## src/rtl/turnstile_pkg.sv

```systemverilog
// Shared types and helpers for the turnstile lane arbiter.
// The timer width is sized from the longest wait the FSM ever has to count.
package turnstile_pkg;

  typedef enum logic [2:0] {
    IDLE    = 3'd0,
    COIN    = 3'd1,
    WAIT_UL = 3'd2,
    OPEN    = 3'd3,
    START   = 3'd4,
    WAIT_LK = 3'd5,
    ERR     = 3'd6
  } state_t;

  function automatic int max_int(input int a, input int b);
    return (a > b) ? a : b;
  endfunction

  function automatic int tmr_width(input int pass_to, input int hs_to);
    return $clog2(max_int(pass_to, hs_to) + 1);
  endfunction

endpackage

```

## src/rtl/turnstile_arb_rr_pick.sv

```systemverilog
// Combinational round-robin picker: first requester at or after ptr, wrapping.
// Returns both a one-hot select and its index.
module rr_pick
  import turnstile_pkg::*;
#(
  parameter int N     = 4,
  parameter int PTR_W = $clog2(N)
) (
  input  logic [N-1:0]     req,
  input  logic [PTR_W-1:0] ptr,
  output logic [N-1:0]     sel,
  output logic [PTR_W-1:0] sel_idx,
  output logic             valid
);

  // Two passes: lanes from ptr upward first, then the wrapped lanes below ptr.
  always_comb begin
    sel     = '0;
    sel_idx = '0;
    valid   = 1'b0;
    for (int k = 0; k < N; k++) begin
      if (!valid && req[k] && (PTR_W'(k) >= ptr)) begin
        valid   = 1'b1;
        sel[k]  = 1'b1;
        sel_idx = PTR_W'(k);
      end
    end
    for (int k = 0; k < N; k++) begin
      if (!valid && req[k] && (PTR_W'(k) < ptr)) begin
        valid   = 1'b1;
        sel[k]  = 1'b1;
        sel_idx = PTR_W'(k);
      end
    end
  end

endmodule

```

## src/rtl/turnstile_arb.sv

```systemverilog
// Round-robin scheduler sharing one fsm_ctrl turnstile among several entry lanes,
// with per-lane banked coin credits and a timed pass window per grant.
//
//  state   | meaning
//  --------+------------------------------------------------------------
//  IDLE    | no lane in service; pick next lane with credit, spend one
//  COIN    | coin pulse to fsm_ctrl
//  WAIT_UL | wait for fsm_ctrl unlock (handshake timeout -> ERR)
//  OPEN    | gate open for selected lane until pass or pass timeout
//  START   | start pulse to fsm_ctrl (relock)
//  WAIT_LK | wait for fsm_ctrl lock, then advance RR pointer
//  ERR     | handshake failure; sticky until reset, credits keep banking
module turnstile_arb
  import turnstile_pkg::*;
#(
  parameter int N_LANE   = 4,
  parameter int CREDIT_W = 4,
  parameter int PASS_TO  = 16,
  parameter int HS_TO    = 8
) (
  input  logic              clk,
  input  logic              rst_n,
  input  logic [N_LANE-1:0] coin_i,
  input  logic [N_LANE-1:0] pass_i,
  input  logic              lock_i,
  input  logic              unlock_i,
  output logic              coin_o,
  output logic              start_o,
  output logic [N_LANE-1:0] grant_o,
  output logic              busy_o,
  output logic              timeout_o,
  output logic [N_LANE-1:0] drop_o,
  output logic              err_o
);

  localparam int PTR_W = $clog2(N_LANE);
  localparam int TMR_W = tmr_width(PASS_TO, HS_TO);
  localparam logic [CREDIT_W-1:0] CRED_MAX  = '1;
  localparam logic [TMR_W-1:0]    PASS_LOAD = TMR_W'(PASS_TO - 1);
  localparam logic [TMR_W-1:0]    HS_LOAD   = TMR_W'(HS_TO - 1);

  state_t state, state_nx;

  logic [CREDIT_W-1:0] credit  [N_LANE];
  logic [CREDIT_W-1:0] cred_nx [N_LANE];
  logic [N_LANE-1:0]   req, drop_nx, dec_vec, pick_oh, sel_oh;
  logic [PTR_W-1:0]    pick_idx, sel, rr_ptr;
  logic                pick_vld, dec_en, pass_sel, tmr_tc;
  logic [TMR_W-1:0]    tmr;

  logic              coin_d, start_d, busy_d, timeout_d, err_d;
  logic [N_LANE-1:0] grant_d;

  always_comb begin
    for (int k = 0; k < N_LANE; k++) begin
      req[k] = (credit[k] != '0);
    end
  end

  rr_pick #(
    .N     (N_LANE),
    .PTR_W (PTR_W)
  ) u_pick (
    .req     (req),
    .ptr     (rr_ptr),
    .sel     (pick_oh),
    .sel_idx (pick_idx),
    .valid   (pick_vld)
  );

  assign dec_en   = (state == IDLE) && pick_vld;
  assign dec_vec  = dec_en ? pick_oh : '0;
  assign pass_sel = pass_i[sel];
  assign tmr_tc   = (tmr == '0);
  assign sel_oh   = N_LANE'(1) << sel;

  // A coin and a spend on the same lane cancel: no change, no drop.
  always_comb begin
    for (int k = 0; k < N_LANE; k++) begin
      cred_nx[k] = credit[k];
      drop_nx[k] = 1'b0;
      if (coin_i[k] && !dec_vec[k]) begin
        if (credit[k] == CRED_MAX) drop_nx[k] = 1'b1;
        else                       cred_nx[k] = credit[k] + CREDIT_W'(1);
      end else if (!coin_i[k] && dec_vec[k]) begin
        cred_nx[k] = credit[k] - CREDIT_W'(1);
      end
    end
  end

  always_ff @(posedge clk or negedge rst_n) begin
    if (!rst_n) begin
      for (int k = 0; k < N_LANE; k++) credit[k] <= '0;
    end else begin
      for (int k = 0; k < N_LANE; k++) credit[k] <= cred_nx[k];
    end
  end

  always_ff @(posedge clk or negedge rst_n) begin
    if (!rst_n) begin
      sel    <= '0;
      rr_ptr <= '0;
    end else begin
      if (dec_en) sel <= pick_idx;
      if ((state == WAIT_LK) && lock_i)
        rr_ptr <= (sel == PTR_W'(N_LANE - 1)) ? '0 : sel + PTR_W'(1);
    end
  end

  // Down-counter reloaded on every state change; terminal count = 0.
  always_ff @(posedge clk or negedge rst_n) begin
    if (!rst_n) begin
      tmr <= '0;
    end else if (state_nx != state) begin
      case (state_nx)
        WAIT_UL, WAIT_LK: tmr <= HS_LOAD;
        OPEN:             tmr <= PASS_LOAD;
        default:          tmr <= '0;
      endcase
    end else if (!tmr_tc) begin
      tmr <= tmr - TMR_W'(1);
    end
  end

  always_ff @(posedge clk or negedge rst_n) begin
    if (!rst_n) state <= IDLE;
    else        state <= state_nx;
  end

  always_comb begin
    state_nx = state;
    case (state)
      IDLE:    if (pick_vld) state_nx = COIN;
      COIN:    state_nx = WAIT_UL;
      WAIT_UL: begin
        if (unlock_i)    state_nx = OPEN;
        else if (tmr_tc) state_nx = ERR;
      end
      OPEN:    if (pass_sel || tmr_tc) state_nx = START;
      START:   state_nx = WAIT_LK;
      WAIT_LK: begin
        if (lock_i)      state_nx = IDLE;
        else if (tmr_tc) state_nx = ERR;
      end
      ERR:     state_nx = ERR;
      default: state_nx = IDLE;
    endcase
  end

  // Outputs are decoded from the next state so the registered copies line up with state.
  always_comb begin
    coin_d    = (state_nx == COIN);
    start_d   = (state_nx == START);
    busy_d    = (state_nx != IDLE);
    err_d     = (state_nx == ERR);
    grant_d   = (state_nx == OPEN) ? sel_oh : '0;
    timeout_d = (state == OPEN) && (state_nx == START) && !pass_sel;
  end

  always_ff @(posedge clk or negedge rst_n) begin
    if (!rst_n) begin
      coin_o    <= 1'b0;
      start_o   <= 1'b0;
      grant_o   <= '0;
      busy_o    <= 1'b0;
      timeout_o <= 1'b0;
      drop_o    <= '0;
      err_o     <= 1'b0;
    end else begin
      coin_o    <= coin_d;
      start_o   <= start_d;
      grant_o   <= grant_d;
      busy_o    <= busy_d;
      timeout_o <= timeout_d;
      drop_o    <= drop_nx;
      err_o     <= err_d;
    end
  end

endmodule

```

## config.mk

```make
export PLATFORM = ihp-sg13g2
export DESIGN_NAME = turnstile_arb
export DESIGN_NICKNAME = d
export VERILOG_FILES = /design/src/rtl/turnstile_pkg.sv /design/src/rtl/turnstile_arb_rr_pick.sv /design/src/rtl/turnstile_arb.sv
export SDC_FILE = /design/constraint.sdc
export NUM_CORES = 1
export LEC_CHECK = 0
export BUFFER_PORTS_ARGS = -buffer_cell sg13g2_buf_4
export CAP_MARGIN = 0
export CELL_PAD_IN_SITES_DETAIL_PLACEMENT = 2
export CELL_PAD_IN_SITES_GLOBAL_PLACEMENT = 2
export CORE_ASPECT_RATIO = 0.75
export CORE_MARGIN = 30
export CORE_UTILIZATION = 35
export CTS_CLUSTER_DIAMETER = 100
export CTS_CLUSTER_SIZE = 7
export DETAILED_ROUTE_END_ITERATION = 7
export PLACE_DENSITY_LB_ADDON = 0.08
export SLEW_MARGIN = 10
export SYNTH_ARGS = -nofsm -noshare
export SYNTH_HDL_FRONTEND = slang
export SYNTH_SLANG_ARGS = --single-unit
export TNS_END_PERCENT = 50
```

## constraint.sdc

```tcl
create_clock -name clk -period 3.7 [get_ports clk]
set_clock_uncertainty 0.2 [all_clocks]
set_input_delay 0.185 -clock clk [delete_from_list [all_inputs] [get_ports clk]]
set_output_delay 0.185 -clock clk [all_outputs]
set_load 0.02 [all_outputs]
```

==> summary.md <==
| Metric | Value |
|---|---|
| Clock-pin slew on the worst setup and hold paths | 0.05 ns |
| Initial Util | 36.6% |
| Peak supply drop | 7.10 mV |
| Share of the synthesized area in the top cell type | 48.1% |
| CP Cell Sequence | nor4_2, o21ai_1, a221oi_1, nand3b_1, o21ai_1, a21oi_1 |
| YS warnings | 1 |
| Total gr overflow | 0 |
| CTS resizes | 0 |
| GRT Total Usage | 4.34% |
| Post-CTS Setup Bufs | 0 |
| Synthesized Nets | 272 |
| Worst hold path type | in -> reg |
| Hold Crit Depth | 4 |
| Critical path buffers and inverters | 0 |
| #FFs+latches synth | 41 |
| Fmax | 0.498 GHz |
| Metal4 WL | 30 µm |
| Xor/xnor share of the synthesized area | 1.04% |
| Fillers | 776 |
| Final #Nets | 317 |
| Top Ports | 25 |
| Largest net degree at the start of global routing | 9 |
| Rel. slew slack | 80.3% |
| Global-route wire length before repair | 14.4 mm |
| Setup TNS | 0 ns |
| Pwr Density | 346 mW/mm² |
| Setup WS pre-CTS | 1.67 ns |
| Commonest non-fill, non-tap cell in the layout | dfrbpq_1 |
| Crit path kind | reg -> reg |
| Crit Path Max Fanout | 8 |
| Run status | finished, final reports clean |
| Area Overhead vs Synth | 14.2% |
| Worst slew pin tran | 0.495 ns |
| Delay-heaviest family, CP | compound AO/OA/AOI/OAI gates |
| Post-synthesis sequential area ratio | 48.1% |
| Via/cell ratio | 6.58 |
| Compound-gate portion of the synthesized area | 17.0% |
| Slowest cell on the critical path | a221oi_1 |
| ANT cells | 0 |
| Worst R2R End | credit[2] |
| Sink Count | 41 |
| Clock Root Buffer | buf_4 |
| Die area | 0.0288 mm² |
| Unique cell type count in the Yosys netlist | 31 |
| CTS tree | built |
| CP max stage delay | 0.43 ns |
| Largest family of logic cells by synthesized area | simple AND/OR/NAND/NOR gates |
| Max_cap viols | 0 |
| Min-delay src | unlock_i |
| Mapped Area | 0.00417 mm² |
| GPL Wtd Cong | 0.492 |
| Initial antenna violation count | 0 |
| Reg2reg path depth | 6 |
| FP Rows | 24 |
| Final count of hold timing violations | 0 |
| Ratio of cells with drive above 1 in the final layout | 11.6% |
| Hpwl dp | 7.07 mm |
| CTS Buf Count | 9 |
| Most Frequent Cell on Critical Path | o21ai_1 |
| Mean Syn Cell Area | 16.1 µm² |
| H-tree levels | 3 |
| Detailed Route WL | 9.07 mm |
| Pre-Repair DR Iteration Count | 4 |
| Final slew viol count | 0 |
| CP arrival | 1.91 ns |
| Max-fanout violation count | 0 |
| Seq. cell area | 0.00201 mm² |
| Worst Slack Setup Final | 1.69 ns |
| R2r setup slk | 1.69 ns |
| DRC | 0 |
| Post-synth top flop | dfrbpq_1 |
| Largest area contributor in the netlist | dfrbpq_1 |
| Cells after Synth | 260 |
| Vias in the first global route | 2,297 |
| Worst r2r src | credit[14] |
| Critical Path RT | 3.61 ns |
| Leak | 0.428 µW |
| Clock buffer depth | 2 |
| Chip height | 155 µm |
| Clock latency on the worst-skew pair | 0.23 ns |
| Via count | 2,040 |
| Most frequent cells in the layout | dfrbpq_1 (41), buf_4 (33), inv_1 (24), o21ai_1 (24), nor2_1 (21) |
| Die width | 186 µm |
| Final ANT Viol Nets | 0 |
| Top cells by area, synth | dfrbpq_1 (48%), o21ai_1 (5.2%), a221oi_1 (4.2%) |
| Multi-input logic area | 0.00198 mm² |
| Simple-Gate Fraction of Synth Area | 26.3% |
| Metal3 WL | 4.32 mm |
| Min Tclk post-route | 2.01 ns |
| Mux share of post-synthesis cell area | 3.09% |
| Initial DRC count | 113 |
| # Taps | 0 |
| RSZ-0062 raised after global routing | no |
| Hold Path End | tmr[3] |
| Final setup violation count | 0 |
| Worst setup SP type | flip-flop |
| Fin crit share | 54.2% |
| Drt wl/cell | 29.3 µm |
| Core area | 0.0114 mm² |
| Wl on Metal2 | 4.72 mm |
| Count of input and output buffers | 24 |
| CP Capture Type | flip-flop |
==> sequential cells by signal, summed over array words and instances (netlist names) <==
signal     count
grant_o        4
state          3
coin_o         1
busy_o         1
credit        16
tmr            5
start_o        1
err_o          1
drop_o         4
rr_ptr         2
timeout_o      1
sel            2
==> how the worst max path moves through the flow <==
stage	from	to	cells after the start
finish	credit[14]	credit[2]	6
global route	credit[14]	credit[2]	6
CTS	credit[14]	credit[2]	6
detailed placement	credit[14]	credit[2]	6
global placement	credit[4]	credit[2]	6
floorplan	credit[4]	credit[13]	6
==> layout make-up <==
class,instances,area share [%]
multi-input combinational,194,41.6
sequential,41,42.1
timing repair buffer,42,10.8
clock inverter,7,0.799
clock buffer,9,2.74
inverter,17,1.94
==> logic make-up after synthesis <==
family,count (synthesis)
compound gates,67
mux,6
simple gates,118
xor+xnor,3
flops,41
buf+inv,25
==> routing by layer <==
layer / part of all wire [%] / track usage [%] / vias up
Metal1: - / - / 1060
Metal2: 52 / 10.2 / 964
Metal3: 48 / 7.43 / 16
Metal4: 0.33 / 0 / 0
Metal5: 0 / 0 / -
==> synthesized netlist by cell type (3+ instances only) <==
| cell type | number |
|---|---|
| nor2b_1 | 11 |
| and2_1 | 14 |
| inv_1 | 17 |
| a21o_1 | 7 |
| nand4_1 | 3 |
| nand2b_1 | 12 |
| a21oi_1 | 17 |
| dfrbpq_1 | 41 |
| nand3b_1 | 8 |
| nor4_1 | 4 |
| nand3_1 | 5 |
| o21ai_1 | 24 |
| buf_1 | 4 |
| mux2_1 | 5 |
| nand2_1 | 17 |
| a221oi_1 | 12 |
| nor3_1 | 13 |
| nor2_1 | 21 |
| a22oi_1 | 7 |
==> through the flow <==
step,area [µm²],hold slack [ns],total power (µW),utilization [%],std cells
floorplan,4170,0.0820,1260,-,260
global placement,4530,0.129,1440,39.7,290
detailed placement,4530,0.136,1450,39.7,290
CTS,4770,0.0141,1660,41.8,310
global route,4770,0.0266,1760,41.8,310
finish,4770,0.0299,1650,41.8,310
==> power by group <==
part	internal (µW)	switching (µW)
Clock	95.1	109
Sequential	790	93.6
Combinational	244	315
==> what timing repair did <==
| action | CTS | global route |
|---|---|---|
| setup endpoints to repair | 0 | 0 |
| hold buffers | 4 | 0 |
| endpoints found under the hold margin | 5 | 0 |
==> tightest hold or removal path, stage by stage <==
cell and delay (ns):
buf_4 0.07, nand3b_1 0.05, o21ai_1 0.05, nor2b_1 0.08
No activity file was read; power rests on OpenSTA's default activity.
